This design was run with a modified .lib file in place of the original IHP SG13G2 PDK's. Gate delays, capacitances and power were changed (see the excerpt below), so these are not the results of the original IHP SG13G2. The PDK's .lef, .gds and wire RC files are unchanged.

<file path="src/rtl/datamem_responder_if.sv">
// LD/ST request channel (valid/ready) and fixed-latency read-response channel.
interface datamem_responder_if;
    logic        req_valid;
    logic        req_ready;
    logic        req_we;
    logic [15:0] req_addr;
    logic [15:0] req_wdata;
    logic        rsp_valid;
    logic [15:0] rsp_data;

    modport master (
        output req_valid, req_we, req_addr, req_wdata,
        input  req_ready, rsp_valid, rsp_data
    );

    modport slave (
        input  req_valid, req_we, req_addr, req_wdata,
        output req_ready, rsp_valid, rsp_data
    );
endinterface

</file>
<file path="src/rtl/datamem_responder.sv">
// Data-memory responder: posted stores through a write buffer, loads forwarded from newest buffered store.
// Latency: load response READ_LAT cycles after accept; stores retire in the background, WR_CYCLES each.
// Backpressure: req_ready low while a load is outstanding or the write buffer is full; no response backpressure.
module datamem_responder #(
    parameter int ADDR_BITS = 8,
    parameter int READ_LAT  = 2,
    parameter int WB_DEPTH  = 4,
    parameter int WR_CYCLES = 2
) (
    input  logic                        clock,
    input  logic                        reset,
    datamem_responder_if.slave          bus,
    output logic [$clog2(WB_DEPTH):0]   wb_count,
    output logic                        idle
);
    localparam int PTR_W = $clog2(WB_DEPTH);
    localparam int CNT_W = PTR_W + 1;
    localparam int DR_W  = (WR_CYCLES > 1) ? $clog2(WR_CYCLES) : 1;
    localparam int WT_W  = (READ_LAT > 2) ? $clog2(READ_LAT - 1) : 1;
    localparam int DEPTH = 1 << ADDR_BITS;

    localparam logic [CNT_W-1:0] WB_FULL   = CNT_W'(WB_DEPTH);
    localparam logic [DR_W-1:0]  WR_LAST   = DR_W'(WR_CYCLES - 1);
    localparam logic [WT_W-1:0]  WAIT_INIT = WT_W'((READ_LAT >= 2) ? READ_LAT - 2 : 0);

    localparam logic [1:0] ST_IDLE = 2'd0;
    localparam logic [1:0] ST_WAIT = 2'd1;
    localparam logic [1:0] ST_RESP = 2'd2;

    logic [1:0]       state_q, state_d;
    logic [WT_W-1:0]  wait_q, wait_d;
    logic [PTR_W-1:0] head_q, head_d;
    logic [PTR_W-1:0] tail_q, tail_d;
    logic [CNT_W-1:0] count_q, count_d;
    logic [DR_W-1:0]  drain_q, drain_d;
    logic [15:0]      cap_q, cap_d;
    logic [15:0]      rsp_data_q, rsp_data_d;

    logic [ADDR_BITS-1:0] wb_addr_q [WB_DEPTH];
    logic [15:0]          wb_data_q [WB_DEPTH];
    logic [15:0]          mem_q     [DEPTH];

    logic                 ready;
    logic                 accept, push, pop, load_acc, busy;
    logic [ADDR_BITS-1:0] addr_idx;
    logic [PTR_W-1:0]     fwd_idx;
    logic [15:0]          fwd_val;
    logic                 unused_addr_hi;

    assign addr_idx       = bus.req_addr[ADDR_BITS-1:0];
    assign unused_addr_hi = ^bus.req_addr[15:ADDR_BITS];

    assign ready         = reset && (state_q == ST_IDLE) && (count_q < WB_FULL);
    assign bus.req_ready = ready;
    assign accept        = bus.req_valid && ready;
    assign push          = accept && bus.req_we;
    assign load_acc      = accept && !bus.req_we;

    assign busy = (count_q != '0);
    assign pop  = busy && (drain_q == WR_LAST);

    // Walk oldest to newest so the last hit is the youngest store to this word.
    always_comb begin
        fwd_val = mem_q[addr_idx];
        fwd_idx = head_q;
        for (int i = 0; i < WB_DEPTH; i++) begin
            fwd_idx = head_q + PTR_W'(i);
            if ((CNT_W'(i) < count_q) && (wb_addr_q[fwd_idx] == addr_idx)) begin
                fwd_val = wb_data_q[fwd_idx];
            end
        end
    end

    always_comb begin
        drain_d = (!busy || pop) ? '0 : drain_q + DR_W'(1);
        head_d  = pop  ? head_q + PTR_W'(1) : head_q;
        tail_d  = push ? tail_q + PTR_W'(1) : tail_q;
        count_d = count_q;
        case ({push, pop})
            2'b10:   count_d = count_q + CNT_W'(1);
            2'b01:   count_d = count_q - CNT_W'(1);
            default: count_d = count_q;
        endcase
    end

    always_comb begin
        state_d = state_q;
        wait_d  = wait_q;
        cap_d   = cap_q;
        case (state_q)
            ST_IDLE: begin
                if (load_acc) begin
                    cap_d   = fwd_val;
                    wait_d  = WAIT_INIT;
                    state_d = (READ_LAT == 1) ? ST_RESP : ST_WAIT;
                end
            end
            ST_WAIT: begin
                if (wait_q == '0) state_d = ST_RESP;
                else              wait_d  = wait_q - WT_W'(1);
            end
            ST_RESP: state_d = ST_IDLE;
            default: state_d = ST_IDLE;
        endcase
        // With a one-cycle latency the capture register is bypassed on the accept edge.
        rsp_data_d = rsp_data_q;
        if (state_d == ST_RESP) begin
            rsp_data_d = load_acc ? fwd_val : cap_q;
        end
    end

    always_ff @(posedge clock or negedge reset) begin
        if (!reset) begin
            state_q    <= ST_IDLE;
            wait_q     <= '0;
            head_q     <= '0;
            tail_q     <= '0;
            count_q    <= '0;
            drain_q    <= '0;
            cap_q      <= '0;
            rsp_data_q <= '0;
        end else begin
            state_q    <= state_d;
            wait_q     <= wait_d;
            head_q     <= head_d;
            tail_q     <= tail_d;
            count_q    <= count_d;
            drain_q    <= drain_d;
            cap_q      <= cap_d;
            rsp_data_q <= rsp_data_d;
        end
    end

    // Buffer entries and storage are plain RAM: only the pointers carry reset.
    always_ff @(posedge clock) begin
        if (push) begin
            wb_addr_q[tail_q] <= addr_idx;
            wb_data_q[tail_q] <= bus.req_wdata;
        end
        if (pop) begin
            mem_q[wb_addr_q[head_q]] <= wb_data_q[head_q];
        end
    end

    assign bus.rsp_valid = (state_q == ST_RESP);
    assign bus.rsp_data  = rsp_data_q;
    assign wb_count      = count_q;
    assign idle          = (state_q == ST_IDLE) && (count_q == '0);
endmodule

</file>
<file path="src/flat_wrapper.sv">
// flat-port wrapper written by rule: the top's interface ports become plain ports
module datamem_responder_flat 
#(
    parameter int ADDR_BITS = 8,
    parameter int READ_LAT  = 2,
    parameter int WB_DEPTH  = 4,
    parameter int WR_CYCLES = 2
)
  (clock, reset, wb_count, idle, bus_req_valid, bus_req_we, bus_req_addr, bus_req_wdata, bus_req_ready, bus_rsp_valid, bus_rsp_data);
  datamem_responder_if bus_i ();
  input  logic clock;
  input  logic reset;
  output logic [$clog2(WB_DEPTH):0] wb_count;
  output logic idle;
  input wire logic [$bits(bus_i.req_valid)-1:0] bus_req_valid;
  input wire logic [$bits(bus_i.req_we)-1:0] bus_req_we;
  input wire logic [$bits(bus_i.req_addr)-1:0] bus_req_addr;
  input wire logic [$bits(bus_i.req_wdata)-1:0] bus_req_wdata;
  output wire logic [$bits(bus_i.req_ready)-1:0] bus_req_ready;
  output wire logic [$bits(bus_i.rsp_valid)-1:0] bus_rsp_valid;
  output wire logic [$bits(bus_i.rsp_data)-1:0] bus_rsp_data;
  assign bus_i.req_valid = bus_req_valid;
  assign bus_i.req_we = bus_req_we;
  assign bus_i.req_addr = bus_req_addr;
  assign bus_i.req_wdata = bus_req_wdata;
  assign bus_req_ready = bus_i.req_ready;
  assign bus_rsp_valid = bus_i.rsp_valid;
  assign bus_rsp_data = bus_i.rsp_data;
  datamem_responder #(.ADDR_BITS(ADDR_BITS), .READ_LAT(READ_LAT), .WB_DEPTH(WB_DEPTH), .WR_CYCLES(WR_CYCLES)) u_core (.clock(clock), .reset(reset), .bus(bus_i), .wb_count(wb_count), .idle(idle));
endmodule
</file>
<file path="config.mk">
export PLATFORM = ihp-sg13g2
export DESIGN_NAME = datamem_responder_flat
export DESIGN_NICKNAME = d
export VERILOG_FILES = /design/src/rtl/datamem_responder_if.sv /design/src/rtl/datamem_responder.sv /design/src/flat_wrapper.sv
export SDC_FILE = /design/constraint.sdc
export NUM_CORES = 2
export LEC_CHECK = 0
export BUFFER_PORTS_ARGS = -buffer_cell sg13g2_buf_4
export CORE_MARGIN = 24
export CORE_UTILIZATION = 40
export DETAILED_ROUTE_END_ITERATION = 10
export LIB_FILES = /design/modified/sg13g2_stdcell_typ_1p20V_25C.lib
export PLACE_DENSITY = 0.67
export SLEW_MARGIN = 15
export SYNTH_ARGS = -nofsm -noshare
export SYNTH_HDL_FRONTEND = slang
export SYNTH_MEMORY_MAX_BITS = 65536
export SYNTH_SLANG_ARGS = --single-unit
</file>
<file path="constraint.sdc">
create_clock -name clock -period 2.7 [get_ports clock]
set_input_delay 0.135 -clock clock [delete_from_list [all_inputs] [get_ports clock]]
set_output_delay 0.135 -clock clock [all_outputs]
set_load 0.005 [all_outputs]
</file>
<file path="ihp-sg13g2_excerpts/config.mk">
# Some lines of ihp-sg13g2/config.mk
# A value set with ?= is a default, which the design's own settings replace.
export DONT_USE_CELLS += \
sg13g2_lgcp_1 \
sg13g2_sighold \
sg13g2_slgcp_1 \
sg13g2_dfrbp_2
export IO_PLACER_V ?= Metal2
export IO_PLACER_H ?= Metal3
export MIN_ROUTING_LAYER    ?= Metal2
export MAX_ROUTING_LAYER    ?= Metal5
</file>
<file path="ihp-sg13g2_excerpts/tech.lef">
# Some lines of ihp-sg13g2/lef/sg13g2_tech.lef
LAYER Metal2
  TYPE ROUTING ;
  DIRECTION VERTICAL ;
  PITCH 0.48 ;
  WIDTH 0.20 ;
END Metal2
LAYER Metal3
  TYPE ROUTING ;
  DIRECTION HORIZONTAL ;
  PITCH 0.42 ;
  WIDTH 0.20 ;
END Metal3
LAYER Metal4
  TYPE ROUTING ;
  DIRECTION VERTICAL ;
  PITCH 0.48 ;
  WIDTH 0.20 ;
END Metal4
LAYER Metal5
  TYPE ROUTING ;
  DIRECTION HORIZONTAL ;
  PITCH 0.42 ;
  WIDTH 0.20 ;
END Metal5
# Some lines of ihp-sg13g2/lef/sg13g2_stdcell.lef
SITE CoreSite
  CLASS CORE ;
  SIZE 0.48 BY 3.78 ;
END CoreSite
</file>
<file path="ihp-sg13g2_excerpts/setRC.tcl">
# Some lines of ihp-sg13g2/setRC.tcl
# kohm/um and pF/um, for estimates until the routed wires are extracted.
set_layer_rc -layer Metal2 -resistance 2.53519E-03 -capacitance 1.69121E-04
set_layer_rc -layer Metal3 -resistance 1.54329E-03 -capacitance 1.82832E-04
set_layer_rc -layer Metal4 -resistance 6.31424E-04 -capacitance 1.66454E-04
set_layer_rc -layer Metal5 -resistance 6.84051E-04 -capacitance 8.57431E-05
set_wire_rc -signal -resistance 2.07259E-03 -capacitance 1.73072E-04
set_wire_rc -clock -resistance 2.48603E-03 -capacitance 1.44812E-04
</file>
<file path="ihp-sg13g2_excerpts/modified/cells.lib">
/* modified .lib (not the original values) */
/* Excerpt of the modified library that the flow read. It holds, for a selection of cell families,
   the type with the most total area after synthesis. It also covers part of the worst setup path
   after layout. Delay tables are given for some arcs of that path, cut to the rows and columns near
   its slews and loads. Where several tables fit an arc's edges, the slowest sets its delay; tables
   that set no delay on this path are left out. The other tables are samples, cut to their first
   index points. Everything else is left out. */
/* /design/modified/sg13g2_stdcell_typ_1p20V_25C.lib (modified) */
library (sg13g2_stdcell_typ_1p20V_25C) {
  delay_model : table_lookup;
  capacitive_load_unit (1,pf);
  leakage_power_unit : "1pW";
  time_unit : "1ns";
  voltage_unit : "1V";
  input_threshold_pct_fall : 50;
  input_threshold_pct_rise : 50;
  nom_voltage : 1.2;
  output_threshold_pct_fall : 50;
  output_threshold_pct_rise : 50;
  slew_lower_threshold_pct_fall : 20;
  slew_lower_threshold_pct_rise : 20;
  slew_upper_threshold_pct_fall : 80;
  slew_upper_threshold_pct_rise : 80;
  power_lut_template (POWER_7x7ds1) {
    variable_1 : input_transition_time;
    variable_2 : total_output_net_capacitance;
  }
  lu_table_template (TIMING_DELAY_7x7ds1) {
    variable_1 : input_net_transition;
    variable_2 : total_output_net_capacitance;
  }
  power_lut_template (passive_POWER_7x1ds1) {
    variable_1 : input_transition_time;
  }
  cell (sg13g2_a221oi_1) {
    area : 14.5152;
    cell_leakage_power : 143.649;
    pin (Y) {
      direction : "output";
      function : "!((A1*A2)+(B1*B2)+C1)";
      max_capacitance : 0.3;
      timing () {
        related_pin : "B1";
        timing_sense : negative_unate;
        timing_type : combinational;
        when : "(A1 * !A2 * B2 * !C1)";
        cell_rise (TIMING_DELAY_7x7ds1) {
          index_1 ("0.0186, 0.0966");
          index_2 ("0.0234, 0.039");
          values ( \
            "0.284383, 0.416436", \
            "0.312912, 0.445538" \
          );
        }
      }
    }
    pin (A1) {
      direction : "input";
      capacitance : 0.00264023;
    }
    pin (A2) {
      direction : "input";
      capacitance : 0.0026722;
    }
    pin (B1) {
      direction : "input";
      capacitance : 0.00260283;
    }
    pin (B2) {
      direction : "input";
      capacitance : 0.00268833;
    }
    pin (C1) {
      direction : "input";
      capacitance : 0.00254175;
    }
  }
  cell (sg13g2_and2_1) {
    area : 9.072;
    cell_leakage_power : 105.96;
    pin (X) {
      direction : "output";
      function : "(A*B)";
      max_capacitance : 0.3;
      timing () {
        related_pin : "A";
        timing_sense : positive_unate;
        timing_type : combinational;
        cell_rise (TIMING_DELAY_7x7ds1) {
          index_1 ("0.0186, 0.0966");
          index_2 ("0.001, 0.0234, 0.039");
          values ( \
            "0.0570158, 0.116171, 0.153755", \
            "0.084699, 0.144691, 0.18221" \
          );
        }
      }
    }
    pin (A) {
      direction : "input";
      capacitance : 0.00231373;
    }
    pin (B) {
      direction : "input";
      capacitance : 0.00230787;
    }
  }
  cell (sg13g2_buf_2) {
    area : 9.072;
    pin (X) {
      direction : "output";
      function : "A";
      max_capacitance : 0.6;
      timing () {
        related_pin : "A";
        timing_sense : positive_unate;
        timing_type : combinational;
        cell_rise (TIMING_DELAY_7x7ds1) {
          index_1 ("0.0186, 0.0966, 0.174, 0.3294, 0.6408");
          index_2 ("0.001, 0.0468, 0.078, 0.1296");
          values ( \
            "0.0897093, 0.201923, 0.271947, 0.387069", \
            "0.149613, 0.263557, 0.333504, 0.448546", \
            "0.188373, 0.304686, 0.374741, 0.489925", \
            "0.244467, 0.367547, 0.436461, 0.550974", \
            "0.321499, 0.460398, 0.528589, 0.641957" \
          );
        }
      }
    }
    pin (A) {
      direction : "input";
      capacitance : 0.00298596;
    }
  }
  cell (sg13g2_buf_8) {
    area : 23.5872;
    cell_leakage_power : 408.687;
    pin (X) {
      direction : "output";
      function : "A";
      max_capacitance : 2.4;
    }
    pin (A) {
      direction : "input";
      capacitance : 0.00976499;
    }
  }
  cell (sg13g2_dfrbpq_1) {
    area : 48.9888;
    cell_leakage_power : 382.887;
    pin (Q) {
      direction : "output";
      function : "IQ";
      max_capacitance : 0.3;
      timing () {
        related_pin : "CLK";
        timing_sense : non_unate;
        timing_type : rising_edge;
        cell_rise (TIMING_DELAY_7x7ds1) {
          index_1 ("0.0186, 0.0966, 0.174");
          index_2 ("0.001, 0.0234, 0.039");
          values ( \
            "0.168817, 0.23928, 0.286062", \
            "0.209394, 0.280478, 0.327385", \
            "0.237116, 0.30807, 0.354965" \
          );
        }
      }
    }
    pin (CLK) {
      direction : "input";
      capacitance : 0.0026035;
      internal_power () {
        rise_power (passive_POWER_7x1ds1) {
          index_1 ("0.0186, 0.0966");
          values ( \
            "0.00695948, 0.00671611" \
          );
        }
      }
    }
    pin (D) {
      direction : "input";
      capacitance : 0.00133444;
    }
    pin (RESET_B) {
      direction : "input";
      capacitance : 0.00478146;
    }
    ff (IQ,IQN) {
      clear : "RESET_B'";
      clocked_on : "CLK";
      next_state : "D";
    }
  }
  cell (sg13g2_inv_1) {
    area : 5.4432;
    cell_leakage_power : 29.6115;
    pin (Y) {
      direction : "output";
      function : "!(A)";
      max_capacitance : 0.3;
      timing () {
        related_pin : "A";
        timing_sense : negative_unate;
        timing_type : combinational;
        cell_rise (TIMING_DELAY_7x7ds1) {
          index_1 ("0.0186, 0.0966, 0.174");
          index_2 ("0.001, 0.0234, 0.039");
          values ( \
            "0.020976, 0.0865948, 0.1307", \
            "0.0406301, 0.129927, 0.175789", \
            "0.0504485, 0.164251, 0.215462" \
          );
        }
      }
    }
    pin (A) {
      direction : "input";
      capacitance : 0.00312552;
    }
  }
  cell (sg13g2_mux2_1) {
    area : 18.144;
    cell_leakage_power : 179.827;
    pin (X) {
      direction : "output";
      function : "(!S*A0)+(S*A1)";
      max_capacitance : 0.3;
      internal_power () {
        related_pin : "S";
        rise_power (POWER_7x7ds1) {
          index_1 ("0.0186, 0.0966, 0.174");
          index_2 ("0.001, 0.0234, 0.039");
          values ( \
            "0.00662604, 0.00690388, 0.00692396", \
            "0.00655936, 0.00682311, 0.00686574", \
            "0.00653659, 0.00674865, 0.00679362" \
          );
        }
      }
    }
    pin (A0) {
      direction : "input";
      capacitance : 0.00316983;
    }
    pin (A1) {
      direction : "input";
      capacitance : 0.00328846;
    }
    pin (S) {
      direction : "input";
      capacitance : 0.00575735;
    }
  }
  cell (sg13g2_mux4_1) {
    area : 38.1024;
    pin (X) {
      direction : "output";
      function : "(A0*(!S0*!S1))+(A1*(S0*!S1))+(A2*(!S0*S1))+(A3*(S0*S1))";
      max_capacitance : 0.3;
      timing () {
        related_pin : "S0";
        timing_sense : negative_unate;
        timing_type : combinational;
        when : "(A2 * !A3 * S1)";
        cell_fall (TIMING_DELAY_7x7ds1) {
          index_1 ("0.0966, 0.174");
          index_2 ("0.001, 0.0234, 0.039");
          values ( \
            "0.269592, 0.362516, 0.4089", \
            "0.298638, 0.39146, 0.43734" \
          );
        }
      }
    }
    pin (A0) {
      direction : "input";
      capacitance : 0.00317194;
    }
    pin (A1) {
      direction : "input";
      capacitance : 0.0031461;
    }
    pin (A2) {
      direction : "input";
      capacitance : 0.0031704;
    }
    pin (A3) {
      direction : "input";
      capacitance : 0.0032408;
    }
    pin (S0) {
      direction : "input";
      capacitance : 0.00940361;
    }
    pin (S1) {
      direction : "input";
      capacitance : 0.00572058;
    }
  }
  cell (sg13g2_nand2_1) {
    area : 7.2576;
    cell_leakage_power : 65.8089;
    pin (Y) {
      direction : "output";
      function : "!(A*B)";
      max_capacitance : 0.3;
    }
    pin (A) {
      direction : "input";
      capacitance : 0.00279935;
    }
    pin (B) {
      direction : "input";
      capacitance : 0.00288878;
    }
  }
  cell (sg13g2_nand4_1) {
    area : 10.8864;
    pin (Y) {
      direction : "output";
      function : "!(A*B*C*D)";
      max_capacitance : 0.3;
      timing () {
        related_pin : "D";
        timing_sense : negative_unate;
        timing_type : combinational;
        cell_fall (TIMING_DELAY_7x7ds1) {
          index_1 ("0.0186, 0.0966, 0.174");
          index_2 ("0.0234, 0.039");
          values ( \
            "0.33133, 0.486968", \
            "0.368281, 0.524377", \
            "0.398064, 0.554843" \
          );
        }
      }
    }
    pin (A) {
      direction : "input";
      capacitance : 0.0027849;
    }
    pin (B) {
      direction : "input";
      capacitance : 0.00292003;
    }
    pin (C) {
      direction : "input";
      capacitance : 0.0029382;
    }
    pin (D) {
      direction : "input";
      capacitance : 0.00290936;
    }
  }
  cell (sg13g2_nor2_1) {
    area : 7.2576;
    cell_leakage_power : 38.1448;
    pin (Y) {
      direction : "output";
      function : "!(A+B)";
      max_capacitance : 0.3;
      timing () {
        related_pin : "A";
        timing_sense : negative_unate;
        timing_type : combinational;
        cell_rise (TIMING_DELAY_7x7ds1) {
          index_1 ("0.174, 0.3294, 0.6408, 1.263");
          index_2 ("0.001, 0.0234, 0.039");
          values ( \
            "0.0714059, 0.210388, 0.293408", \
            "0.0857264, 0.253857, 0.342716", \
            "0.102987, 0.322807, 0.426419", \
            "0.12602, 0.421018, 0.552653" \
          );
        }
      }
    }
    pin (A) {
      direction : "input";
      capacitance : 0.00337515;
    }
    pin (B) {
      direction : "input";
      capacitance : 0.00324016;
    }
  }
  cell (sg13g2_o21ai_1) {
    area : 9.072;
    cell_leakage_power : 105.111;
    pin (Y) {
      direction : "output";
      function : "!((A1+A2)*B1)";
      max_capacitance : 0.3;
      timing () {
        related_pin : "B1";
        timing_sense : negative_unate;
        timing_type : combinational;
        when : "(!A1 * A2)";
        cell_rise (TIMING_DELAY_7x7ds1) {
          index_1 ("0.0186, 0.0966");
          index_2 ("0.0234, 0.039");
          values ( \
            "0.15891, 0.238911", \
            "0.225302, 0.307042" \
          );
        }
      }
      internal_power () {
        related_pin : "B1";
        rise_power (POWER_7x7ds1) {
          index_1 ("0.0186, 0.0966");
          index_2 ("0.001, 0.0234, 0.039");
          values ( \
            "0.00155353, 0.00202463, 0.00201764", \
            "0.00141284, 0.00180812, 0.00184387" \
          );
        }
      }
    }
    pin (A1) {
      direction : "input";
      capacitance : 0.00411329;
    }
    pin (A2) {
      direction : "input";
      capacitance : 0.00407553;
    }
    pin (B1) {
      direction : "input";
      capacitance : 0.00391575;
    }
  }
  cell (sg13g2_or2_1) {
    area : 9.072;
    cell_leakage_power : 79.2775;
    pin (X) {
      direction : "output";
      function : "(A+B)";
      max_capacitance : 0.3;
      timing () {
        related_pin : "A";
        timing_sense : positive_unate;
        timing_type : combinational;
        cell_rise (TIMING_DELAY_7x7ds1) {
          index_1 ("0.0186, 0.0966");
          index_2 ("0.001, 0.0234, 0.039");
          values ( \
            "0.0698947, 0.151703, 0.20556", \
            "0.115978, 0.198435, 0.252357" \
          );
        }
      }
    }
    pin (A) {
      direction : "input";
      capacitance : 0.00234531;
    }
    pin (B) {
      direction : "input";
      capacitance : 0.00218226;
    }
  }
  cell (sg13g2_tiehi) {
    area : 7.2576;
    cell_leakage_power : 48.1949;
    pin (L_HI) {
      direction : "output";
      function : "1";
    }
  }
  cell (sg13g2_xnor2_1) {
    area : 14.5152;
    cell_leakage_power : 116.86;
    pin (Y) {
      direction : "output";
      function : "!(A^B)";
      max_capacitance : 0.3;
      timing () {
        related_pin : "A";
        timing_sense : non_unate;
        timing_type : combinational;
        cell_rise (TIMING_DELAY_7x7ds1) {
          index_1 ("0.0186, 0.0966, 0.174");
          index_2 ("0.001, 0.0234, 0.039");
          values ( \
            "0.0478686, 0.164045, 0.243185", \
            "0.0721053, 0.192353, 0.271814", \
            "0.0871615, 0.216803, 0.29695" \
          );
        }
      }
    }
    pin (A) {
      direction : "input";
      capacitance : 0.00736454;
    }
    pin (B) {
      direction : "input";
      capacitance : 0.00666569;
    }
  }
}
</file>
The following results are with the modified .lib, not the original.
After elaboration in Yosys (flattened, before gate mapping). Memories as Yosys holds them, arrays and structs flattened. Index checks and enable logic that the tools add are counted.

Bits in registers: 43. Bits in latches: 0. RAM bits: 4192. Memory bits (read-only): 0. Input bits: 36. Output and inout port bits: 22. Logic and storage cells: 71. Memories kept: 3.

Memories: u_core.mem_q (depth 256, width 16, read ports 1, clocked after Yosys merged registers in 0, wr ports 1, RTL line datamem_responder.sv:41) `logic [15:0] mem_q [DEPTH];`; u_core.wb_data_q (depth 4, width 16, read ports 4, clocked after Yosys merged registers in 0, wr ports 1, RTL line datamem_responder.sv:40) `logic [15:0] wb_data_q [WB_DEPTH];`; u_core.wb_addr_q (depth 4, width 8, read ports 4, clocked after Yosys merged registers in 0, wr ports 1, RTL line datamem_responder.sv:39) `logic [ADDR_BITS-1:0] wb_addr_q [WB_DEPTH];`.

Add/subtract/negate cells: 8. Multiply operators: 0. Div/mod/pow operators: 0. $lt $le $gt $ge: 5. Eq/ne operators: 10. Shift-type cells: 0. Muxes and demuxes: 17. Bitwise logic cells: 0. Reduce and logical (&&, ||, !) cells: 20.

Operators with widths (count): 2-to-1 mux 16 bit (5); equality test 8 bit (4); logical AND 1 bit (11); 2-to-1 mux 1 bit (7); equality test 2 bit, second input constant (3); less-than comparator 1 x 3 -> 1 bit, first input constant (2); less-than comparator 2 x 3 -> 1 bit, first input constant (2); one-hot mux 3 bit (2 select lines) (1); adder 2 x 1 -> 2 bit, second input constant (2); adder 2 bit, second input constant (2); equality test 2 x 1 -> 1 bit, second input constant (2); 2-to-1 mux 2 bit (2); one-hot mux 2 bit (2 select lines) (1); nonzero test 2 bit (2); adder 3 x 1 -> 3 bit, second input constant (1); logical NOT 3 bit (1); less-than comparator 3 bit, second input constant (1); nonzero test 3 bit (1); subtractor 3 x 1 -> 3 bit, second input constant (1); logical NOT 1 bit (2); logical NOT 2 bit (1); inequality test 2 x 1 -> 1 bit, second input constant (1); one-hot mux 1 bit (2 select lines) (1); AND reduction 2 bit (1); 3 further kinds (3).

Logic depth before layout (Yosys ltp).
Depth in word-level cells: 8. Mapped depth: 15. Depth with buffers taken out: 9.

Least setup slack after synthesis. Ideal clock, no wire load.

Kind: register -> register. Start point: reg u_core.head_q[0]. End point: mem u_core.mem_q[143][5]. Setup time: 134 ps. Arrival time: 2215 ps. Required time: 2566 ps. Slack: 351 ps. Stages on the path, launching flop included: 14. Path buffers: 7. Clock period less this slack: 2349 ps. Cells stage by stage: dfrbpq_1 buf_16 mux4_1 buf_8 nand3_1 nor2b_1 buf_8 nand3_1 buf_8 buf_16 nor2_2 buf_16 buf_16 mux2_1.

Longest elaborated chain between the ends: 1. Elaborated cells between the ends (all ways): 2. Classes of those cells: memory (2).

RTL lines: start: declaration (RTL line datamem_responder.sv:32) `logic [PTR_W-1:0] head_q, head_d;`; start signal: assignment (RTL line datamem_responder.sv:116) `head_q <= '0;`; start signal: assignment (RTL line datamem_responder.sv:125) `head_q <= head_d;`; memory read (4 x 16 bit) or memory read (4 x 8 bit) (tied branches); end: declaration (RTL line datamem_responder.sv:41).

Several ways; a longest one is shown, not always the timed one.

Final worst setup path.
Start point: in bus_req_addr[2]. End point: reg u_core.cap_q[11].

Longest elaborated chain between the ends: 7. Elaborated cells between the ends (all ways): 14. Classes of those cells: eq/ne (4); mux (5); reduce/logical (4); memory (1).

RTL lines: start: declaration (RTL line flat_wrapper.sv:17) `input wire logic [$bits(bus_i.req_addr)-1:0] bus_req_addr;`; parallel branches: the longest is 5 deep, another holds memory read (256 x 16 bit); 2-to-1 mux 16 bit * (RTL line datamem_responder.sv:68) `if ((CNT_W'(i) < count_q) && (wb_addr_q[fwd_idx] == addr_idx)) begin`; 2-to-1 mux 16 bit *; end signal: assignment (RTL line datamem_responder.sv:129) `cap_q <= cap_d;`; end: declaration (RTL line datamem_responder.sv:36) `logic [15:0] cap_q, cap_d;`.

Mark *: on every way between the ends. A chain may end at the register's enable or synchronous reset.

Use of the excerpt's cells after synthesis.
Instances and area: dfrbpq_1 (count 4234, total area 207418.6 um2); mux2_1 (count 2583, total area 46866.0 um2); mux4_1 (count 1021, total area 38902.6 um2); o21ai_1 (count 2108, total area 19123.8 um2); buf_8 (count 762, total area 17973.4 um2); nand2_1 (count 2147, total area 15582.1 um2); buf_2 (count 414, total area 3755.8 um2); nor2_1 (count 284, total area 2061.2 um2); a221oi_1 (count 139, total area 2017.6 um2); and2_1 (count 56, total area 508.0 um2); xnor2_1 (count 35, total area 508.0 um2); nand4_1 (count 34, total area 370.1 um2); or2_1 (count 23, total area 208.7 um2); inv_1 (count 35, total area 190.5 um2); tiehi (count 1, total area 7.3 um2); types not in the excerpt (23) (count 1516, total area 20019.8 um2); total (count 15392, total area 375513.4 um2).

Slew, load and delay along the final worst setup path. Loads are pin plus wire capacitance. Wire resistance can move a delay away from a plain table lookup.

Kind: input -> register. Arrival at the input port: 0.1350 ns.

Arcs: buf_4 (arc A to X, edge in and out rise to rise, wire delay to the input 0.0007 ns, input slew 0.0014 ns, fanout 4, load capacitance 0.1490 pF, cell delay 0.2691 ns, output arrival 0.4048 ns); buf_16 (arc A to X, edge in and out rise to rise, wire delay to the input 0.0253 ns, input slew 0.2608 ns, fanout 7, load capacitance 0.1717 pF, cell delay 0.2755 ns, output arrival 0.7057 ns); buf_8 (arc A to X, edge in and out rise to rise, wire delay to the input 0.0070 ns, input slew 0.1012 ns, fanout 2, load capacitance 0.0172 pF, cell delay 0.1625 ns, output arrival 0.8752 ns); buf_2 (arc A to X, edge in and out rise to rise, wire delay to the input 0.0003 ns, input slew 0.0412 ns, fanout 8, load capacitance 0.0977 pF, cell delay 0.3312 ns, output arrival 1.2067 ns); buf_4 (arc A to X, edge in and out rise to rise, wire delay to the input 0.0068 ns, input slew 0.3270 ns, fanout 4, load capacitance 0.0616 pF, cell delay 0.3834 ns, output arrival 1.5968 ns); mux4_1 (arc S0 to X, edge in and out rise to fall, wire delay to the input 0.0034 ns, input slew 0.1360 ns, fanout 1, load capacitance 0.0129 pF, cell delay 0.3336 ns, output arrival 1.9338 ns); a221oi_1 (arc B1 to Y, edge in and out fall to rise, wire delay to the input 0.0003 ns, input slew 0.0792 ns, fanout 1, load capacitance 0.0346 pF, cell delay 0.4010 ns, output arrival 2.3351 ns); a221oi_1 (arc A2 to Y, edge in and out rise to fall, wire delay to the input 0.0014 ns, input slew 0.4616 ns, fanout 1, load capacitance 0.0172 pF, cell delay 0.2671 ns, output arrival 2.6036 ns); buf_8 (arc A to X, edge in and out fall to fall, wire delay to the input 0.0004 ns, input slew 0.1865 ns, fanout 1, load capacitance 0.0101 pF, cell delay 0.2099 ns, output arrival 2.8138 ns); o21ai_1 (arc B1 to Y, edge in and out fall to rise, wire delay to the input 0.0001 ns, input slew 0.0426 ns, fanout 1, load capacitance 0.0360 pF, cell delay 0.2437 ns, output arrival 3.0577 ns); buf_2 (arc A to X, edge in and out rise to rise, wire delay to the input 0.0017 ns, input slew 0.5780 ns, fanout 1, load capacitance 0.0100 pF, cell delay 0.3328 ns, output arrival 3.3921 ns); nand4_1 (arc D to Y, edge in and out rise to fall, wire delay to the input 0.0002 ns, input slew 0.0844 ns, fanout 1, load capacitance 0.0316 pF, cell delay 0.4439 ns, output arrival 3.8362 ns); nor2_1 (arc A to Y, edge in and out fall to rise, wire delay to the input 0.0011 ns, input slew 0.4642 ns, fanout 1, load capacitance 0.0137 pF, cell delay 0.2010 ns, output arrival 4.0383 ns); o21ai_1 (arc A2 to Y, edge in and out rise to fall, wire delay to the input 0.0003 ns, input slew 0.1655 ns, fanout 1, load capacitance 0.0035 pF, cell delay 0.1335 ns, output arrival 4.1721 ns).

Arrival time: 4.1722 ns. Required time: 3.5956 ns. Slack: -0.5766 ns.

The following results are with the modified .lib, not the original.
==> summary.txt <==
status - finished, violations left
failing checks - max-fanout violations, negative setup slack
startpoint class of the critical path - primary input
total clock sinks - 4234
Design Power - 164.7 mW
largest voltage drop on the vdd net - 14510 uV
post-placement cell count - 21490
category of the most critical setup path - in2reg
dominant cell type by area after synthesis - dfrbpq_1
CTS Buf Count - 727
startpoint of the worst hold path - bus_req_addr[4]
number of vias per cell - 6.410
setup repair after global routing missed its margin - yes
number of DRC markers after the initial detailed-route iteration - 10800
Max Cap Violations - 0
time the worst path needs with I/O delays and setup - 3.277 ns
clock slew at reported path FFs - 0.04 ns
cell family with most CP delay - buffers and inverters
count of boundary I/O pins - 58
final slew viol count - 0
worst path bufs/invs - 7
worst reg2reg setup slack - -0.38 ns
Metal2 track demand over resource - 0.2645
library cell with the highest instance count after synthesis - dfrbpq_1
LEAKAGE - 26250 nW
CP max stage cell - nand4_1
effective utilization at floorplan - 0.4022
endpoint of the lowest-slack register-to-register path - u_core.mem_q[118][6]
number of library cell types mapped by synthesis - 38
total via count in the routed design - 144500
commonest register cell after synthesis - dfrbpq_1
Hold Violations, Final - 0
biggest fanout along the worst timing path - 8
wire length after detailed routing - 997200 um
placement row count - 255
largest net degree at the start of global routing - 17
clock share of power - 0.334
Die Width - 1017 um
TAP cells - 0
top cells by area in the synthesized netlist - dfrbpq_1 (55%), mux2_1 (12%), mux4_1 (10%)
GRT Util Overall - 0.1193
synthesized flop and latch total - 4234
detailed-route DRC error count - 0
Max Freq - 305.2 MHz
Worst Hold Path EP - u_core.wb_addr_q[2][4]
area share of the largest cell type after synthesis - 0.5524
setup violators final - 3831
type of the worst min-delay path - in2reg
buffers added on ports - 49
pwr dens - 345.8 mW/mm^2
Worst Slack Setup Final - -0.5766 ns
required time of the critical path - 3.60 ns
number of search-and-repair iterations in the first detailed-routing pass - 5
fraction of final layout cells sized beyond drive strength 1 - 0.1678
number of nets at the end of the flow - 22550
total net switching power - 52.77 mW
root cell of the clock tree - buf_16
logic depth of the worst register-to-register path - 12
number of global-route vias before repair - 144700
DP HPWL - 778200 um
accumulated negative setup slack - -556.37 ns
Clock Path Buffers - 5
Final Cycle Share - 1.214
hold path cells - 5
Max-Slew Margin vs Limit - 0.6130
H-tree levels - 7
highest-utilization routing layer at the global route stage - Metal2
relative area change from synthesis to final layout - 26.89%
Antenna Violating Nets Remaining - 0
core area - 0.9337 mm^2
fraction of Metal4 tracks used by global routing - 0.01078
start of the worst register-to-register path - u_core.head_q[0]
CP Data Arrival Time - 4.17 ns
cell chain of the critical path - buf_4 > buf_16 > buf_8 > buf_2 > buf_4 > mux4_1 > a221oi_1 > a221oi_1 > buf_8 > o21ai_1 > buf_2 > nand4_1 > nor2_1 > o21ai_1
GR Overflow Total - 0
cell internal power dissipation - 111.9 mW
Warnings, synthesis - 1
clock latency at the later pin of the worst-skew pair - 1.07 ns
Metal3 track demand over resource - 0.2058
gate count after technology mapping - 15390
share of total power in combinational logic - 0.297
detail-routed net length per standard cell - 44.23 um
final weighted congestion of routability-driven global placement - 0.5483
sequential share of the synthesized area - 0.5524
mean area per synthesized cell - 24.40 um^2
net switching share of the total power - 0.3203
initial antenna violation count - 25
netlist area before placement - 0.3755 mm^2
Synth top cells by count - dfrbpq_1 (4234), mux2_1 (2583), nand2_1 (2147)
pre-CTS WS - -1.965 ns
number of max-fanout violations in the final report - 7
Die Y-Extent - 1017 um
die area - 1.034 mm^2
Hold Slack - 0.1970 ns
global-route wire length before repair - 1356000 um
peak per-stage delay on the critical path - 0.44 ns
sequential group share of total power - 0.370
number of cells in the finished layout apart from fillers - 22540
crit end category - register
transition time at the pin with the least slew margin - 0.9705 ns
clock tree from TritonCTS - built
post-route clock skew - 0.04644 ns
[layout by cell type, fill, tap and decap left out, types with 5 or more instances in the layout]
cell type      count
a22oi_1          151
xnor2_1           35
nor2b_1           46
a221oi_1         139
buf_1           1195
nand3b_1          15
or2_1             20
nand3_1          111
nor2b_2            9
buf_4            640
inv_1             34
nand2b_1         183
a21o_1            34
nand2_2          113
nand4_1           34
or3_1             14
and2_1            47
antennanp         18
nor3_1            42
dfrbpq_2          11
mux2_1          2582
nor4_1            27
nor2_2            93
nor2_1           207
or4_1              5
and4_1             5
and3_1            10
a21oi_1          142
buf_8           1196
nand2b_2          14
o21ai_1         2108
and2_2             9
dlygate4sd3_1     49
buf_16          1116
tiehi           4192
mux4_1          1021
nand2_1         2076
buf_2            557
dfrbpq_1        4223
[power by group through the flow]
stage | Sequential, mW | Combinational, mW | Clock (mW)
4_1_cts | 60.8 | 46.9 | 54.7
5_1_grt | 61.2 | 51.3 | 57.0
6_report | 60.9 | 48.9 | 55.0
2_1_floorplan | 60.5 | 20.3 | 0
3_5_place_dp | 61.5 | 45.9 | 0
3_3_place_gp | 61.3 | 45.5 | 0
[state kept, by name, summed over array words and instances (netlist names), 2 cells and up]
signal / count
u_core.wb_count: 3
u_core.head_q: 2
u_core.wb_data_q: 64
u_core.cap_q: 16
u_core.bus.rsp_data: 16
u_core.wb_addr_q: 32
u_core.mem_q: 4096
u_core.tail_q: 2
u_core.state_q: 2
[worst max path at each step]
| stage | from | endpoint | slack, ns | cells past startpoint |
|---|---|---|---|---|
| floorplan | u_core.head_q[0] | u_core.mem_q[143][5] | 0.35 | 13 |
| global placement | bus_req_addr[1] | u_core.cap_q[5] | -1.64 | 14 |
| detailed placement | bus_req_addr[2] | u_core.cap_q[11] | -1.97 | 14 |
| CTS | u_core.mem_q[82][1] | u_core.cap_q[1] | -0.34 | 10 |
| global route | u_core.head_q[0] | u_core.mem_q[153][10] | -0.47 | 11 |
| finish | bus_req_addr[2] | u_core.cap_q[11] | -0.58 | 14 |
[tightest hold or removal path, cell delays in order]
cell    delay [ns]
buf_4         0.22
buf_1         0.23
buf_8         0.21
buf_1         0.23
mux2_1        0.17
[metrics by stage]
| stage | instance area (um^2) | utilization |
|---|---|---|
| after floorplan | 405900 | - |
| after global placement | 432300 | 0.4631 |
| after detailed placement | 432500 | 0.4632 |
| after CTS | 469700 | 0.5031 |
| after global routing | 476500 | 0.5103 |
| final | 476500 | 0.5103 |
[area by class of cell]
class	count	area [um^2]
fill	48010	457200
sequential	4234	207400
multi-input combinational	9311	135700
timing repair buffer	4007	68810
clock buffer	746	33840
tie	4192	30420
inverter	36	199.6
antenna	18	97.98
[logic make-up (layout without fill, tap and decap cells)]
family / count (synthesis) / count (layout) / share of synthesized area
flops: 4234 / 4234 / 0.5524
mux: 3606 / 3606 / 0.2285
other cells: 1 / 4210 / 0.00001933
compound gates: 2579 / 2579 / 0.06540
simple gates: 3091 / 3091 / 0.06423
buf+inv: 1846 / 4789 / 0.08813
xor+xnor: 35 / 35 / 0.001353
[routing by layer]
metal / routed length (um) / vias up
Metal4: 58330 / 257
Metal1: - / 69680
Metal5: 5848 / -
Metal2: 467800 / 69560
Metal3: 465300 / 5000
[timing repair]
| action | CTS | global route |
|---|---|---|
| hold buffers | 50 | 0 |
| hold endpoints to repair | 133 | 0 |
| resized for setup | 233 | 572 |
| setup buffers | 75 | 175 |
| setup endpoints to repair | 4092 | 3991 |
| pin swaps | 52 | 93 |
Power figures use the tool's default switching activity.
